[config.mk]
export PLATFORM = ihp-sg13g2
export DESIGN_NAME = mem_access_stage_flat
export DESIGN_NICKNAME = d
export VERILOG_FILES = /design/src/rtl/mem_pkg.sv /design/src/rtl/mem_access_stage_if.sv /design/src/rtl/mem_load_align.sv /design/src/rtl/mem_access_stage.sv /design/src/flat_wrapper.sv
export SDC_FILE = /design/constraint.sdc
export NUM_CORES = 1
export LEC_CHECK = 0
export BUFFER_PORTS_ARGS = -buffer_cell sg13g2_buf_2
export CAP_MARGIN = 30
export CORE_ASPECT_RATIO = 1.25
export CORE_MARGIN = 20
export CORE_UTILIZATION = 54
export CTS_BUF_LIST = sg13g2_buf_16
export CTS_CLUSTER_DIAMETER = 40
export CTS_CLUSTER_SIZE = 4
export DETAILED_ROUTE_END_ITERATION = 10
export MAX_ROUTING_LAYER = Metal4
export PLACE_DENSITY = 0.95
export SLEW_MARGIN = 15
export SYNTH_ARGS = -nofsm -noshare
export SYNTH_HDL_FRONTEND = slang
export SYNTH_SLANG_ARGS = --single-unit
[constraint.sdc]
create_clock -name clk -period 6.8 [get_ports clk]
set_input_delay 1.7 -clock clk [delete_from_list [all_inputs] [get_ports clk]]
set_output_delay 1.7 -clock clk [all_outputs]
set_load 0.005 [all_outputs]
[src/rtl/mem_pkg.sv]
`default_nettype none
// ============================================================================
//  Package   : mem_pkg
//  Brief     : Load/store encodings, FSM states and byte-lane helpers shared
//              by the memory-access stage.
//  Revision  : 1.0
// ============================================================================
package mem_pkg;

   typedef enum logic [2:0] {
      LT_LB  = 3'b000,
      LT_LH  = 3'b001,
      LT_LW  = 3'b010,
      LT_LD  = 3'b011,
      LT_LBU = 3'b100,
      LT_LHU = 3'b101,
      LT_LWU = 3'b110
   } load_type_e;

   typedef enum logic [1:0] {
      ST_SB = 2'b00,
      ST_SH = 2'b01,
      ST_SW = 2'b10,
      ST_SD = 2'b11
   } store_type_e;

   typedef enum logic [1:0] {
      S_IDLE      = 2'b00,
      S_WAIT_RESP = 2'b01,
      S_DONE      = 2'b10
   } mem_state_e;

   localparam logic [7:0] c_strb_byte = 8'h01;
   localparam logic [7:0] c_strb_half = 8'h03;
   localparam logic [7:0] c_strb_word = 8'h0F;
   localparam logic [7:0] c_strb_dbl  = 8'hFF;

   // Access size code: 0 byte, 1 half, 2 word, 3 doubleword.
   function automatic logic [7:0] strobe_base(input logic [1:0] size);
      logic [7:0] strb;
      case (size)
         2'd0:    strb = c_strb_byte;
         2'd1:    strb = c_strb_half;
         2'd2:    strb = c_strb_word;
         default: strb = c_strb_dbl;
      endcase
      return strb;
   endfunction

   function automatic logic [2:0] natural_off(input logic [2:0] off,
                                              input logic [1:0] size);
      logic [2:0] o;
      case (size)
         2'd0:    o = off;
         2'd1:    o = {off[2:1], 1'b0};
         2'd2:    o = {off[2], 2'b00};
         default: o = 3'b000;
      endcase
      return o;
   endfunction

   function automatic logic is_misaligned(input logic [2:0] off,
                                          input logic [1:0] size);
      return natural_off(off, size) != off;
   endfunction

endpackage
`default_nettype wire

[src/rtl/mem_access_stage_if.sv]
`default_nettype none
// ============================================================================
//  Interface : mem_access_stage_if
//  Brief     : dcache request/response channel between the stage and dcache.
//  Revision  : 1.0
// ============================================================================
interface mem_access_stage_if #(
   parameter int ADDR_WIDTH     = 64,
   parameter int BUS_DATA_WIDTH = 64
);
   logic                        dc_req_valid;
   logic                        dc_req_ready;
   logic                        dc_req_we;
   logic [ADDR_WIDTH-1:0]       dc_req_addr;
   logic [BUS_DATA_WIDTH-1:0]   dc_req_wdata;
   logic [7:0]                  dc_req_wstrb;
   logic                        dc_resp_valid;
   logic [BUS_DATA_WIDTH-1:0]   dc_resp_rdata;

   modport master (
      output dc_req_valid, dc_req_we, dc_req_addr, dc_req_wdata, dc_req_wstrb,
      input  dc_req_ready, dc_resp_valid, dc_resp_rdata
   );

   modport slave (
      input  dc_req_valid, dc_req_we, dc_req_addr, dc_req_wdata, dc_req_wstrb,
      output dc_req_ready, dc_resp_valid, dc_resp_rdata
   );
endinterface
`default_nettype wire

[src/rtl/mem_load_align.sv]
`default_nettype none
// ============================================================================
//  Module    : mem_load_align
//  Brief     : Shifts the addressed bytes of a doubleword down to bit 0 and
//              sign/zero-extends them according to the load type.
//  Revision  : 1.0
// ============================================================================
module mem_load_align
   import mem_pkg::*;
(
   input  wire  [63:0] i_rdata,
   input  wire  [2:0]  i_off,
   input  wire  [2:0]  i_load_type,
   output logic [63:0] o_data
);

   logic [63:0] w_shifted;

   assign w_shifted = i_rdata >> {i_off, 3'b000};

   always_comb begin
      o_data = w_shifted;
      case (load_type_e'(i_load_type))
         LT_LB:   o_data = {{56{w_shifted[7]}},  w_shifted[7:0]};
         LT_LH:   o_data = {{48{w_shifted[15]}}, w_shifted[15:0]};
         LT_LW:   o_data = {{32{w_shifted[31]}}, w_shifted[31:0]};
         LT_LBU:  o_data = {56'd0, w_shifted[7:0]};
         LT_LHU:  o_data = {48'd0, w_shifted[15:0]};
         LT_LWU:  o_data = {32'd0, w_shifted[31:0]};
         default: o_data = w_shifted;
      endcase
   end

endmodule
`default_nettype wire

[src/rtl/mem_access_stage.sv]
`default_nettype none
// ============================================================================
//  Module    : mem_access_stage
//  Brief     : RV64 memory-access stage: issues one dcache access per load/
//              store, formats load data, registers the writeback fields.
//              Optional macro MEM_MISALIGN_TRAP_EN flags misaligned accesses.
//  Revision  : 1.0
// ============================================================================
module mem_access_stage
   import mem_pkg::*;
#(
   parameter int BUS_DATA_WIDTH = 64,
   parameter int ADDR_WIDTH     = 64
) (
   input  wire                        clk,
   input  wire                        reset_n,
   input  wire [BUS_DATA_WIDTH-1:0]   inResult,
   input  wire [BUS_DATA_WIDTH-1:0]   inDataReg2,
   input  wire                        inMemRead,
   input  wire                        inMemWrite,
   input  wire [2:0]                  inLoadType,
   input  wire [1:0]                  inStoreType,
   input  wire                        inRegWrite,
   input  wire                        inMemOrReg,
   input  wire                        inEcall,
   input  wire [4:0]                  inDestRegister,
   input  wire [63:0]                 inPc,
   input  wire [63:0]                 inEpc,
   input  wire                        in_stall_from_icache,
   mem_access_stage_if.master         dc,
   output logic                       out_stall_from_dcache,
   output logic [BUS_DATA_WIDTH-1:0]  outResult,
   output logic [BUS_DATA_WIDTH-1:0]  outLoadData,
   output logic                       outRegWrite,
   output logic                       outMemOrReg,
   output logic                       outEcall,
   output logic [4:0]                 outDestRegister,
   output logic [63:0]                outPc,
   output logic [63:0]                outEpc
`ifdef MEM_MISALIGN_TRAP_EN
   ,
   output logic                       out_misaligned
`endif
);

   logic                      w_memop;
   logic                      w_is_store;
   logic                      w_misaligned;
   logic                      w_access;
   logic [1:0]                w_size;
   logic [2:0]                w_off;
   logic                      w_req_valid;
   logic                      w_stall;
   logic                      w_wb_en;
   logic [63:0]               w_fmt_load;
   logic [BUS_DATA_WIDTH-1:0] w_wb_load;
   mem_state_e                r_state;
   mem_state_e                w_state_next;
   logic [BUS_DATA_WIDTH-1:0] r_rdata;

   assign w_memop    = inMemRead | inMemWrite;
   // Read and write together is illegal; the read wins.
   assign w_is_store = inMemWrite & ~inMemRead;
   assign w_size     = w_is_store ? inStoreType : inLoadType[1:0];

`ifdef MEM_MISALIGN_TRAP_EN
   assign w_off        = inResult[2:0];
   assign w_misaligned = w_memop & is_misaligned(inResult[2:0], w_size);
`else
   assign w_off        = natural_off(inResult[2:0], w_size);
   assign w_misaligned = 1'b0;
`endif

   // Held quiet during reset so the abandoned instruction cannot re-request.
   assign w_access = w_memop & ~w_misaligned & reset_n;

   assign dc.dc_req_valid = w_req_valid;
   assign dc.dc_req_we    = w_is_store;
   assign dc.dc_req_addr  = {inResult[ADDR_WIDTH-1:3], 3'b000};
   assign dc.dc_req_wstrb = strobe_base(w_size) << w_off;
   assign dc.dc_req_wdata = inDataReg2 << {w_off, 3'b000};

   always_ff @(posedge clk or negedge reset_n) begin
      if (!reset_n) begin
         r_state <= S_IDLE;
         r_rdata <= '0;
      end else begin
         r_state <= w_state_next;
         if (r_state == S_WAIT_RESP && dc.dc_resp_valid) begin
            r_rdata <= dc.dc_resp_rdata;
         end
      end
   end

   always_comb begin
      w_state_next = r_state;
      w_req_valid  = 1'b0;
      w_stall      = 1'b0;
      case (r_state)
         S_IDLE: begin
            w_req_valid = w_access;
            w_stall     = w_access;
            if (w_access && dc.dc_req_ready) begin
               w_state_next = S_WAIT_RESP;
            end
         end
         S_WAIT_RESP: begin
            w_stall = 1'b1;
            if (dc.dc_resp_valid) begin
               w_state_next = S_DONE;
            end
         end
         S_DONE: begin
            // Stay until the writeback register has actually captured.
            if (!in_stall_from_icache) begin
               w_state_next = S_IDLE;
            end
         end
         default: w_state_next = S_IDLE;
      endcase
   end

   assign out_stall_from_dcache = w_stall;

   mem_load_align u_load_align (
      .i_rdata     (r_rdata),
      .i_off       (w_off),
      .i_load_type (inLoadType),
      .o_data      (w_fmt_load)
   );

   assign w_wb_load = (r_state == S_DONE && inMemRead) ? w_fmt_load : '0;
   assign w_wb_en   = ~w_stall & ~in_stall_from_icache;

   always_ff @(posedge clk or negedge reset_n) begin
      if (!reset_n) begin
         outResult       <= '0;
         outLoadData     <= '0;
         outRegWrite     <= 1'b0;
         outMemOrReg     <= 1'b0;
         outEcall        <= 1'b0;
         outDestRegister <= '0;
         outPc           <= '0;
         outEpc          <= '0;
      end else if (w_wb_en) begin
         outResult       <= inResult;
         outLoadData     <= w_wb_load;
         outRegWrite     <= inRegWrite & ~w_misaligned;
         outMemOrReg     <= inMemOrReg;
         outEcall        <= inEcall;
         outDestRegister <= inDestRegister;
         outPc           <= inPc;
         outEpc          <= inEpc;
      end
   end

`ifdef MEM_MISALIGN_TRAP_EN
   always_ff @(posedge clk or negedge reset_n) begin
      if (!reset_n) begin
         out_misaligned <= 1'b0;
      end else if (w_wb_en) begin
         out_misaligned <= w_misaligned;
      end
   end
`endif

endmodule
`default_nettype wire

[src/flat_wrapper.sv]
// flat-port wrapper written by rule: the top's interface ports become plain ports
module mem_access_stage_flat import mem_pkg::*;
#(
   parameter int BUS_DATA_WIDTH = 64,
   parameter int ADDR_WIDTH     = 64
)
  (clk, reset_n, inResult, inDataReg2, inMemRead, inMemWrite, inLoadType, inStoreType, inRegWrite, inMemOrReg, inEcall, inDestRegister, inPc, inEpc, in_stall_from_icache, out_stall_from_dcache, outResult, outLoadData, outRegWrite, outMemOrReg, outEcall, outDestRegister, outPc, outEpc, dc_dc_req_valid, dc_dc_req_we, dc_dc_req_addr, dc_dc_req_wdata, dc_dc_req_wstrb, dc_dc_req_ready, dc_dc_resp_valid, dc_dc_resp_rdata);
  mem_access_stage_if #(.ADDR_WIDTH(ADDR_WIDTH), .BUS_DATA_WIDTH(BUS_DATA_WIDTH)) dc_i ();
  input  wire clk;
  input  wire reset_n;
  input  wire [BUS_DATA_WIDTH-1:0] inResult;
  input  wire [BUS_DATA_WIDTH-1:0] inDataReg2;
  input  wire inMemRead;
  input  wire inMemWrite;
  input  wire [2:0] inLoadType;
  input  wire [1:0] inStoreType;
  input  wire inRegWrite;
  input  wire inMemOrReg;
  input  wire inEcall;
  input  wire [4:0] inDestRegister;
  input  wire [63:0] inPc;
  input  wire [63:0] inEpc;
  input  wire in_stall_from_icache;
  output logic out_stall_from_dcache;
  output logic [BUS_DATA_WIDTH-1:0] outResult;
  output logic [BUS_DATA_WIDTH-1:0] outLoadData;
  output logic outRegWrite;
  output logic outMemOrReg;
  output logic outEcall;
  output logic [4:0] outDestRegister;
  output logic [63:0] outPc;
  output logic [63:0] outEpc;
  output wire logic [$bits(dc_i.dc_req_valid)-1:0] dc_dc_req_valid;
  output wire logic [$bits(dc_i.dc_req_we)-1:0] dc_dc_req_we;
  output wire logic [$bits(dc_i.dc_req_addr)-1:0] dc_dc_req_addr;
  output wire logic [$bits(dc_i.dc_req_wdata)-1:0] dc_dc_req_wdata;
  output wire logic [$bits(dc_i.dc_req_wstrb)-1:0] dc_dc_req_wstrb;
  input wire logic [$bits(dc_i.dc_req_ready)-1:0] dc_dc_req_ready;
  input wire logic [$bits(dc_i.dc_resp_valid)-1:0] dc_dc_resp_valid;
  input wire logic [$bits(dc_i.dc_resp_rdata)-1:0] dc_dc_resp_rdata;
  assign dc_dc_req_valid = dc_i.dc_req_valid;
  assign dc_dc_req_we = dc_i.dc_req_we;
  assign dc_dc_req_addr = dc_i.dc_req_addr;
  assign dc_dc_req_wdata = dc_i.dc_req_wdata;
  assign dc_dc_req_wstrb = dc_i.dc_req_wstrb;
  assign dc_i.dc_req_ready = dc_dc_req_ready;
  assign dc_i.dc_resp_valid = dc_dc_resp_valid;
  assign dc_i.dc_resp_rdata = dc_dc_resp_rdata;
  mem_access_stage #(.BUS_DATA_WIDTH(BUS_DATA_WIDTH), .ADDR_WIDTH(ADDR_WIDTH)) u_core (.clk(clk), .reset_n(reset_n), .inResult(inResult), .inDataReg2(inDataReg2), .inMemRead(inMemRead), .inMemWrite(inMemWrite), .inLoadType(inLoadType), .inStoreType(inStoreType), .inRegWrite(inRegWrite), .inMemOrReg(inMemOrReg), .inEcall(inEcall), .inDestRegister(inDestRegister), .inPc(inPc), .inEpc(inEpc), .in_stall_from_icache(in_stall_from_icache), .dc(dc_i), .out_stall_from_dcache(out_stall_from_dcache), .outResult(outResult), .outLoadData(outLoadData), .outRegWrite(outRegWrite), .outMemOrReg(outMemOrReg), .outEcall(outEcall), .outDestRegister(outDestRegister), .outPc(outPc), .outEpc(outEpc));
endmodule
==> results of run 1 <==
## through the flow
step                      instances  cell area, um2  hold WS, ns
after floorplan                1460           30800        0.270
after global placement         2169           37000        0.276
after detailed placement       2169           37000        0.279
after CTS                      2290           42200        0.285
after global routing           2290           42200        0.302
final                          2290           42200        0.284
## flip-flops by register name, summed over array words and instances (netlist names)
signal and cells:
u_core.outResult 64, u_core.outLoadData 64, u_core.outEpc 64, u_core.r_rdata 64
u_core.outDestRegister 5, u_core.outRegWrite 1, u_core.outEcall 1, u_core.outMemOrReg 1
u_core.outPc 64, u_core.r_state 2
## critical path, stage by stage
cell and delay (ns):
sg13g2_buf_2 0.07, sg13g2_nand2b_1 0.30, sg13g2_inv_8 0.08, sg13g2_mux2_1 0.23, sg13g2_nand2_1 0.17, sg13g2_buf_1 0.24
sg13g2_buf_1 0.25, sg13g2_mux2_1 0.23, sg13g2_mux2_1 0.15, sg13g2_mux2_1 0.13, sg13g2_buf_2 0.08
## routing by layer
| metal | share of wire, % | wire [um] |
|---|---|---|
| Metal2 | 46 | 52500 |
| Metal3 | 42 | 48100 |
| Metal4 | 12 | 13400 |
| Metal5 | 0 | 0 |
## cell type report
type	count	area (um2)	share of cell area (%)
Clock buffer	113	5130	12.1
Clock inverter	8	54.4	0.129
Inverter	14	88.9	0.211
Multi-Input combinational cell	894	12700	30.0
Sequential cell	330	16200	38.3
Tie cell	3	21.8	0.0516
Timing Repair Buffer	928	8080	19.1
## cells by family (layout without fill, tap and decap cells)
family,count (synthesis),count (layout),synth area share [%]
simple gates,296,296,8.00
buf+inv,233,1063,6.32
flops,330,330,52.5
mux,426,426,27.3
compound gates,172,172,5.82
other cells,1,3,0.0236
## worst max-delay path by stage
stage / start / end / depth (start not counted)
4_1_cts: inMemRead / dc_dc_req_wdata[56] / 11
2_1_floorplan: inMemRead / dc_dc_req_wdata[63] / 12
3_3_place_gp: inMemRead / dc_dc_req_wdata[56] / 11
5_1_grt: inMemRead / dc_dc_req_wdata[56] / 11
3_5_place_dp: inMemRead / dc_dc_req_wdata[56] / 11
6_report: inMemRead / dc_dc_req_wdata[56] / 11
## where the power goes
part           switching (mW)  internal (mW)  total, mW
Clock                   0.895           2.41       3.30
Combinational           0.718          0.819       1.54
Sequential              0.335           3.34       3.67
Total                    1.95           6.56       8.51
## layout by cell type, fill, tap and decap left out
master / netlist / layout
sg13g2_inv_2: 0 / 6
sg13g2_tielo: 1 / 3
sg13g2_a21oi_1: 27 / 27
sg13g2_and3_1: 7 / 7
sg13g2_a21o_1: 7 / 7
sg13g2_mux2_1: 392 / 392
sg13g2_buf_16: 2 / 113
sg13g2_inv_1: 13 / 15
sg13g2_buf_2: 51 / 739
sg13g2_nor3_1: 6 / 6
sg13g2_inv_8: 1 / 1
sg13g2_a22oi_1: 100 / 100
sg13g2_nor2b_1: 7 / 7
sg13g2_nand3_1: 38 / 38
sg13g2_and2_1: 69 / 69
sg13g2_dfrbpq_1: 330 / 330
sg13g2_nand2b_1: 9 / 9
sg13g2_buf_1: 156 / 189
sg13g2_mux4_1: 34 / 34
sg13g2_or2_1: 8 / 8
sg13g2_and4_1: 1 / 1
sg13g2_nand3b_1: 1 / 1
sg13g2_nand2b_2: 1 / 1
sg13g2_and2_2: 1 / 1
sg13g2_o21ai_1: 33 / 33
sg13g2_nor2_1: 31 / 31
sg13g2_nor4_1: 1 / 1
sg13g2_a221oi_1: 5 / 5
sg13g2_nand2_1: 116 / 116
==> results.md, run 1 <==
- finished with violations — outcome
- max-fanout violations — violations in the final reports
- output port — category of the worst setup path capture point
- u_core.r_state[0]$_DFFE_PN0P_ — launch instance of the worst register-to-register path
- 55.4% — initial core utilization
- 5 — count of TritonRoute iterations in the first routing pass
- sg13g2_buf_16 — root buffer cell
- 17150 — vias after detailed routing
- 0 — number of maximum-capacitance constraint violations
- 21.1 um2 — mean instance size in the synthesized netlist
- 0.02 ns — Worst-path clk slew
- 30800 um2 — Post-Syn Area
- 55600 um2 — core box area
- 69 — count of standard-cell rows
- 330 — flops & latches, synth
- sg13g2_dfrbpq_1 (53%), sg13g2_mux2_1 (23%), sg13g2_mux4_1 (4.2%), sg13g2_buf_1 (3.7%), sg13g2_a22oi_1 (3.5%) — biggest area contributors in the synthesized netlist
- 17 — maximum number of pins on one net before global-route repair
- 3.43% — Metal4 usage
- 1458 — gate count after technology mapping
- 77800 um2 — Die ar.
- 0.33 ns — source-to-sink clock delay at the later pin of the worst-skew pair
- Metal2 — GRT busiest layer
- 8.51 mW — total power after layout
- 739 — input/output buffers
- 2614 — final-stage net count
- sg13g2_mux2_1 — leading cell type by number of instances after synthesis
- 3 — Max clock buf depth
- 78.5% — Period Utilization, post-route
- 159000 um — first-pass GRT wire length
- 37.1% — area growth from synthesis to final layout
- 0 — residual antenna-violating net count after detailed routing
- 103 — Inserted Clock Buffers
- 9 — worst reg2reg path depth
- 1878 — number of violations reported at the end of detailed-routing iteration 0
- 0 — Hold Fails Final Rpt
- 1 — number of max-fanout violations in the final report
- 5.10 ns — required time of the critical path
- 1857 — fill cell total of the finished layout
- 76.7% — normalized max-slew margin
- 1.46 ns — least setup slack across all paths after layout
- 0 — number of antenna cells inserted
- 75.9% — final core utilization
- 7.49 — Avg Vias per Cell
- false — setup repair after global routing missed its margin
- 0 — final number of setup-violating endpoints
- 0.950 — placer's final routability congestion estimate
- 0.0210 ns — worst clock skew on the final layout
- 1 — Ys Warns
- primary input — type of element launching the critical path
- 5.34 ns — clock period minus worst slack
- 1.50 ns — setup slack at placement
- 2 — number of cells traversed by the worst hold path
- 0 — number of hold buffers added after cts
- 0 — number of max-slew violations in the final report
- 114000 um — wire length after detailed routing
- 27.2% — GR Util Metal3
- 0 — Post-CTS Setup Inserts
- 0.00372 V — worst vdd rail ir drop
- 37.6% — fraction of final layout cells sized beyond drive strength 1
- sg13g2_dfrbpq_1 — cell taking the most area after synthesis
- 0 — remaining routing DRC violations
- 0 — tap cells
- u_core.outEpc[1]$_DFFE_PN0P_ — Crit Reg-Reg Endpoint
- u_core.outResult[0]$_DFFE_PN0P_ — worst min-delay path endpoint
- 16236 — vias in the first global route
- 307 um — y dimension of the die
- 0 — Overflow after GRT
- u_core.outResult[0]$_DFFE_PN0P_ — hold_sp
- 52.5% — Seq/Total Area, Yosys
- 4 — H-tree level count
- 202 nW/um2 — total power per unit cell area
- 30 — count of different cell masters after synthesis
- done — CTS tree
- reg2reg — hold crit path type
- 330 — total number of clock tree sinks
- 743 — count of pins on the block boundary
- 25.8% — GR Util All Layers
- 187 MHz — maximum frequency from static timing analysis
- 0.583 ns — transition time at the pin with the least slew margin
- 1330 nW — Leakage
- 0 ns — Setup TNS
- 4.53 ns — worst reg2reg setup slack
- 84000 um — DPL Wire Length
- 46.2% — Metal2 Resource Use GR
- 254 um — overall die width
- 8 — crit-path max FO
- in2out — path type of the worst setup path
- 0 — quantity of gates resized following cts
- 3.64 ns — arrival time at the worst endpoint
- 49.8 um — post-detailed-route wirelength per cell
- 52.5% — area share of the largest cell type after synthesis
- 0 — antenna violations before repair
- sg13g2_mux2_1 (392), sg13g2_dfrbpq_1 (330), sg13g2_buf_1 (156), sg13g2_nand2_1 (116), sg13g2_a22oi_1 (100) — most numerous cell types in the synthesized netlist
- sg13g2_dfrbpq_1 — most common flop cell mapped by yosys
(Power assumes the default switching activity.)
==> run 2, diff against run 1 <==
- ABC_AREA: default -> 1
- CORE_UTILIZATION: 54 -> 51
- PLACE_DENSITY: 0.95 -> 0.9
- clock period: 6.8 -> 5.45 ns (I/O delays scaled with it)
==> results.md, run 2 <==
- 0 — final number of setup-violating endpoints, unchanged
- 0.381 ns — transition time at the pin with the least slew margin, -0.202 ns
- 0.922 — placer's final routability congestion estimate, -3.0%
- 81900 um2 — Die ar., +5.2%
- sg13g2_nand2_1 — leading cell type by number of instances after synthesis
- 4 — H-tree level count, unchanged
- 0 — quantity of gates resized following cts, unchanged
- 37300 um2 — Area after DPL, +0.73%
- 17299 — vias in the first global route, +6.5%
- 4.09 ns — required time of the critical path, -1.01 ns
- 33.0% — fraction of final layout cells sized beyond drive strength 1, -4.6 points
- 0 — Overflow after GRT, unchanged
- in2out — path type of the worst setup path
- 260 um — overall die width, +2.5%
- primary input — type of element launching the critical path
- sg13g2_buf_1 — cell type of the slowest stage on the worst timing path
- sg13g2_buf_16 — root buffer cell
- output port — category of the worst setup path capture point
- 2.41 mW — reported net switching power, +24%
- 16200 um2 — Register Area, unchanged
- 0 — number of maximum-capacitance constraint violations, unchanged
- finished with violations — outcome
- 84600 um — DPL Wire Length, +0.68%
- sg13g2_buf_2 (739), sg13g2_nand2_1 (339), sg13g2_dfrbpq_1 (330) — commonest non-fill, non-tap cells in the layout
- 154000 um — first-pass GRT wire length, -2.8%
- 0 — number of antenna cells inserted, unchanged
- 4.43 ns — clock period minus worst slack
- 0 — tap cells, unchanged
- 245 nW/um2 — total power per unit cell area, +21%
- 39.4% — clock group share of total power, +0.6 points
- 17 — maximum number of pins on one net before global-route repair, unchanged
- 1.02 ns — least setup slack across all paths after layout, -0.436 ns
- 18127 — vias after detailed routing, +5.7%
- 1 — Ys Warns, unchanged
- 0 — Hold Fails Final Rpt, unchanged
- 226 MHz — maximum frequency from static timing analysis
- 1.06 ns — setup slack at placement, -0.439 ns
- 81.2% — Period Utilization, post-route
- 17.2 um2 — mean instance size in the synthesized netlist, -19%
- 3 — Max clock buf depth, unchanged
- 2369 — fill cell total of the finished layout, +28%
- 51.6% — initial core utilization, -3.8 points
- 8.00 mW — P_int, +22%
- 12200 um2 — area of the multi-input gates, -3.9%
- 110000 um — wire length after detailed routing, -3.7%
- 18.0% — Combinational Power Share, about the same
- 0.20 ns — largest stage delay on the critical path, -0.10 ns
- 0.288 ns — worst hold margin, +0.00322 ns
- 3012 — final-stage net count, +15%
- 1530 nW — Leakage, +16%
- 103 — Inserted Clock Buffers, unchanged
- done — CTS tree
- 0.00478 V — worst vdd rail ir drop, +28%
- 40.9 um — post-detailed-route wirelength per cell, -18%
- 42500 um2 — post-route cell area, +0.65%
- 59800 um2 — core box area, +7.6%
- 315 um — y dimension of the die, +2.6%
- 1849 — number of violations reported at the end of detailed-routing iteration 0, -1.5%
- 72 — count of standard-cell rows, +4.3%
- false — setup repair after global routing missed its margin
- 0 ns — Setup TNS, unchanged
- 3.06 ns — arrival time at the worst endpoint, -0.58 ns
- 0.02 ns — Worst-path clk slew, about the same
- 739 — input/output buffers, unchanged
- buf_2 -> inv_4 -> nand3_1 -> nand2_2 -> nand2_2 -> nand2_1 -> buf_1 -> inv_4 -> buf_1 -> buf_1 -> buf_1 -> buf_1 -> a21oi_1 -> o21ai_1 -> o21ai_1 -> buf_2 — CP cell instances
- 0.0208 ns — worst clock skew on the final layout, -0.000283 ns
- 29 — count of different cell masters after synthesis, -3.3%
- 0 — number of max-slew violations in the final report, unchanged
- 84.8% — normalized max-slew margin, +8.0 points
- 37.6% — area growth from synthesis to final layout
- 2689 — number of cells in the finished layout apart from fillers, +17%
- 71.0% — final core utilization, -4.9 points
- reg2reg — hold crit path type
- 1 — number of max-fanout violations in the final report, unchanged
- 6.74 — Avg Vias per Cell, -10%
- 8 — crit-path max FO, unchanged
- 2567 — cell count after placement, +18%
- 30900 um2 — Post-Syn Area, +0.24%
- 52.4% — area share of the largest cell type after synthesis, -0.13 points
- 743 — count of pins on the block boundary, unchanged
- sg13g2_dfrbpq_1 — cell taking the most area after synthesis
- 23.1% — switching part of the total, +0.26 points
- 0 — number of hold buffers added after cts, unchanged
- 0 — residual antenna-violating net count after detailed routing, unchanged
- sg13g2_buf_1 — crit-path most repeated cell
- 1 — antenna violations before repair, +1
- sg13g2_buf_2 — most common library cell in the layout ignoring fill and taps
- 52.4% — Seq/Total Area, Yosys, -0.13 points
- 1794 — gate count after technology mapping, +23%
- sg13g2_dfrbpq_1 — most common flop cell mapped by yosys
- 10.4 mW — total power after layout, +22%
- 5 — count of TritonRoute iterations in the first routing pass, unchanged
- 0 — Post-CTS Setup Inserts, unchanged
- 330 — total number of clock tree sinks, unchanged
- 9 — Buf/Inv on CP, +4
- 330 — flops & latches, synth, unchanged
- 23.7% — GR Util All Layers, -2.1 points
- 42.7% — Flop pwr share, -0.4 points
- 0 — remaining routing DRC violations, unchanged
- sg13g2_nand2_1 (339), sg13g2_dfrbpq_1 (330), sg13g2_mux2_1 (240), sg13g2_o21ai_1 (196), sg13g2_buf_1 (136) — most numerous cell types in the synthesized netlist
- sg13g2_dfrbpq_1 (52%), sg13g2_mux2_1 (14%), sg13g2_nand2_1 (8.0%), sg13g2_o21ai_1 (5.8%), sg13g2_buf_1 (3.2%) — biggest area contributors in the synthesized netlist
- buffers and inverters — gate family responsible for the most delay along the worst path
- max-fanout violations — violations in the final reports
- 0.33 ns — source-to-sink clock delay at the later pin of the worst-skew pair, about the same
[run 2: power groups by stage]
stage / sequential [mW] / clock [mW] / combinational (mW)
3_3_place_gp: 4.38 / 0 / 1.72
2_1_floorplan: 4.33 / 0 / 0.900
4_1_cts: 4.43 / 4.08 / 1.84
5_1_grt: 4.47 / 4.19 / 1.99
3_5_place_dp: 4.42 / 0 / 1.77
6_report: 4.44 / 4.10 / 1.87
[run 2: final timing paths]
path | start | to | slack, ns | cells past startpoint
setup / recovery | inMemRead | dc_dc_req_wdata[40] | 1.02 | 16
hold / removal | u_core.outLoadData[24]$_DFFE_PN0P_ | u_core.outLoadData[24]$_DFFE_PN0P_ | 0.29 | 2
setup reg to reg | u_core.r_state[0]$_DFFE_PN0P_ | u_core.outDestRegister[0]$_DFFE_PN0P_ | 3.23 | 10
hold reg to reg | u_core.outLoadData[24]$_DFFE_PN0P_ | u_core.outLoadData[24]$_DFFE_PN0P_ | 0.29 | 2
max in group asynchronous | reset_n | u_core.outEpc[3]$_DFFE_PN0P_ | 2.47 | 7
min in group asynchronous | reset_n | u_core.outLoadData[27]$_DFFE_PN0P_ | 1.53 | 2
[run 2: metal layers]
layer | track usage (%) | wire (um)
Metal2 | 44.2 | 54800
Metal3 | 23.5 | 43700
Metal4 | 3.39 | 11400
Metal5 | - | 0
[run 2: final cells by class]
class / count / area share, %
Multi-Input combinational cell: 1168 / 28.7
Tie cell: 3 / 0.0513
Clock buffer: 113 / 12.1
Sequential cell: 330 / 38.1
Inverter: 94 / 1.25
Clock inverter: 9 / 0.137
Timing Repair Buffer: 972 / 19.8
[run 2: logic make-up after synthesis]
kind of cell	Yosys count	share of synthesized area, %
flops	330	52.4
simple gates	606	15.7
other cells	1	0.0235
mux	240	14.1
buf+inv	295	8.14
compound gates	322	9.64
[run 2: worst register-to-register path: stages, from the launching register on]
cell	delay (ns)
sg13g2_dfrbpq_1	0.18
sg13g2_inv_1	0.06
sg13g2_nor2_1	0.05
sg13g2_inv_1	0.06
sg13g2_nand2b_1	0.08
sg13g2_nor2_1	0.26
sg13g2_buf_1	0.33
sg13g2_buf_1	0.29
sg13g2_buf_1	0.27
sg13g2_buf_1	0.29
sg13g2_mux2_1	0.24
==> run 3, diff against run 2 <==
- clock period: 5.45 -> 4.4 ns (I/O delays scaled with it)
==> results.md, run 3 (synthesis gave the netlist of run 2 again) <==
- 0 — number of maximum-capacitance constraint violations, unchanged
- 1 — number of max-fanout violations in the final report, unchanged
- 42.7% — Flop pwr share, about the same
- 18.0% — Combinational Power Share, about the same
- 81900 um2 — Die ar., unchanged
- 3018 — final-stage net count, +0.20%
- 42500 um2 — post-route cell area, +0.10%
- 743 — count of pins on the block boundary, unchanged
- 2573 — cell count after placement, +0.23%
- 2.72 ns — arrival time at the worst endpoint, -0.34 ns
- 0 — Post-CTS Setup Inserts, unchanged
- 0 — Overflow after GRT, unchanged
- 2.16 ns — worst reg2reg setup slack, -1.07 ns
- buf_2 -> inv_4 -> nand2_2 -> nand2_2 -> nand2_2 -> nand2_2 -> nand2_1 -> buf_1 -> nor2_1 -> inv_1 -> buf_1 -> o21ai_1 -> buf_2 — CP cell instances
- max-fanout violations — violations in the final reports
- 86.8% — Period Utilization, post-route
- sg13g2_nand2_2 — crit-path most repeated cell
- u_core.outEpc[44]$_DFFE_PN0P_ — Crit Reg-Reg Endpoint
- 103 — Inserted Clock Buffers, unchanged
- 23.9% — GR Util All Layers, +0.19 points
- 10 — worst reg2reg path depth, unchanged
- 51.6% — initial core utilization, unchanged
- output port — category of the worst setup path capture point
- sg13g2_nand2_1 — cell type of the slowest stage on the worst timing path
- 18404 — vias after detailed routing, +1.5%
- 85600 um — DPL Wire Length, +1.1%
- 1530 nW — Leakage, about the same
- 2385 — fill cell total of the finished layout, +0.68%
- 12200 um2 — area of the multi-input gates, unchanged
- 9.90 mW — P_int, +24%
- 1 — antenna violations before repair, unchanged
- sg13g2_buf_2 — most common library cell in the layout ignoring fill and taps
- 0 ns — Setup TNS, unchanged
- 0.33 ns — source-to-sink clock delay at the later pin of the worst-skew pair, about the same
- 23.2% — switching part of the total, +0.046 points
- in2out — path type of the worst setup path
- 0.436 ns — transition time at the pin with the least slew margin, +0.0548 ns
- 0 — number of antenna cells inserted, unchanged
- 72 — count of standard-cell rows, unchanged
- 17 — maximum number of pins on one net before global-route repair, unchanged
- 262 MHz — maximum frequency from static timing analysis
- 0.916 — placer's final routability congestion estimate, -0.61%
- 0 — tap cells, unchanged
- u_core.outLoadData[46]$_DFFE_PN0P_ — worst min-delay path endpoint
- u_core.r_state[0]$_DFFE_PN0P_ — launch instance of the worst register-to-register path
- 2058 — number of violations reported at the end of detailed-routing iteration 0, +11%
- 3 — Max clock buf depth, unchanged
- 6 — Buf/Inv on CP, -3
- 32.9% — fraction of final layout cells sized beyond drive strength 1, -0.073 points
- 37.8% — area growth from synthesis to final layout
- 2695 — number of cells in the finished layout apart from fillers, +0.22%
- 17133 — vias in the first global route, -0.96%
- 0 — remaining routing DRC violations, unchanged
- 4 — H-tree level count, unchanged
- 16200 um2 — Register Area, unchanged
- sg13g2_buf_2 (739), sg13g2_nand2_1 (339), sg13g2_dfrbpq_1 (330) — commonest non-fill, non-tap cells in the layout
- 2.99 mW — reported net switching power, +24%
- 12.9 mW — total power after layout, +24%
- 0 — final number of setup-violating endpoints, unchanged
- buffers and inverters — gate family responsible for the most delay along the worst path
- 71.1% — final core utilization, +0.073 points
- 0 — residual antenna-violating net count after detailed routing, unchanged
- sg13g2_buf_16 — root buffer cell
- 0.02 ns — Worst-path clk slew, about the same
- 59800 um2 — core box area, unchanged
- 111000 um — wire length after detailed routing, +1.2%
- 3.30 ns — required time of the critical path, -0.79 ns
- 739 — input/output buffers, unchanged
- finished with violations — outcome
- 0.612 ns — setup slack at placement, -0.452 ns
- 6.83 — Avg Vias per Cell, +1.3%
- primary input — type of element launching the critical path
- 260 um — overall die width, unchanged
- done — CTS tree
- 0 — number of hold buffers added after cts, unchanged
- reg2reg — hold crit path type
- 3.82 ns — clock period minus worst slack
- 2 — number of cells traversed by the worst hold path, unchanged
- 0 — Hold Fails Final Rpt, unchanged
- 0.292 ns — worst hold margin, +0.00456 ns
- u_core.outLoadData[46]$_DFFE_PN0P_ — hold_sp
- 41.3 um — post-detailed-route wirelength per cell, +1.0%
- 37300 um2 — Area after DPL, +0.12%
- 303 nW/um2 — total power per unit cell area, +24%
- 155000 um — first-pass GRT wire length, +0.13%
- 0.0227 ns — worst clock skew on the final layout, +0.00200 ns
- 0.0120 V — worst vdd rail ir drop, +150%
- 330 — total number of clock tree sinks, unchanged
- 0.25 ns — largest stage delay on the critical path, +0.05 ns
- 315 um — y dimension of the die, unchanged
- 8 — crit-path max FO, unchanged
- 82.6% — normalized max-slew margin, -2.2 points
- 5 — count of TritonRoute iterations in the first routing pass, unchanged
- 39.3% — clock group share of total power, about the same
- 0 — number of max-slew violations in the final report, unchanged
- 0.579 ns — least setup slack across all paths after layout, -0.444 ns
- false — setup repair after global routing missed its margin
- 0 — quantity of gates resized following cts, unchanged
## run 3: how the worst max path moves through the flow
stage                   from                  end  slack [ns]  cells past startpoint
2_1_floorplan  inLoadType[1]  dc_dc_req_wdata[41]        1.04                     14
3_3_place_gp       inMemRead  dc_dc_req_wdata[33]        0.67                     13
3_5_place_dp       inMemRead  dc_dc_req_wdata[35]        0.61                     13
4_1_cts            inMemRead  dc_dc_req_wdata[35]        0.61                     13
5_1_grt            inMemRead  dc_dc_req_wdata[36]        0.43                     13
6_report           inMemRead  dc_dc_req_wdata[32]        0.58                     13
## run 3: cell type report
class                   count  area share (%)
clock inverters             9           0.137
repair buffers            978            19.8
clock buffers             113            12.1
multi-input cells        1168            28.6
flip-flops and latches    330            38.0
inverters                  94            1.25
tie cells                   3          0.0512
## run 3: power by group through the flow
| stage | clock network (mW) | registers [mW] | logic, mW |
|---|---|---|---|
| floorplan | 0 | 5.37 | 1.12 |
| global placement | 0 | 5.43 | 2.13 |
| detailed placement | 0 | 5.48 | 2.20 |
| CTS | 5.04 | 5.50 | 2.29 |
| global route | 5.18 | 5.55 | 2.47 |
| finish | 5.06 | 5.51 | 2.32 |
## run 3: per-layer routing
metal | GRT usage (%) | wire, um
Metal5 | - | 0
Metal3 | 23.1 | 43600
Metal4 | 4.50 | 13700
Metal2 | 44.3 | 54000
## run 3: tightest hold or removal path, delay by kind of cell, from the launching register on
family	cells	cell delay [ns]
and+or+nand+nor	2	0.08
DFF	1	0.17
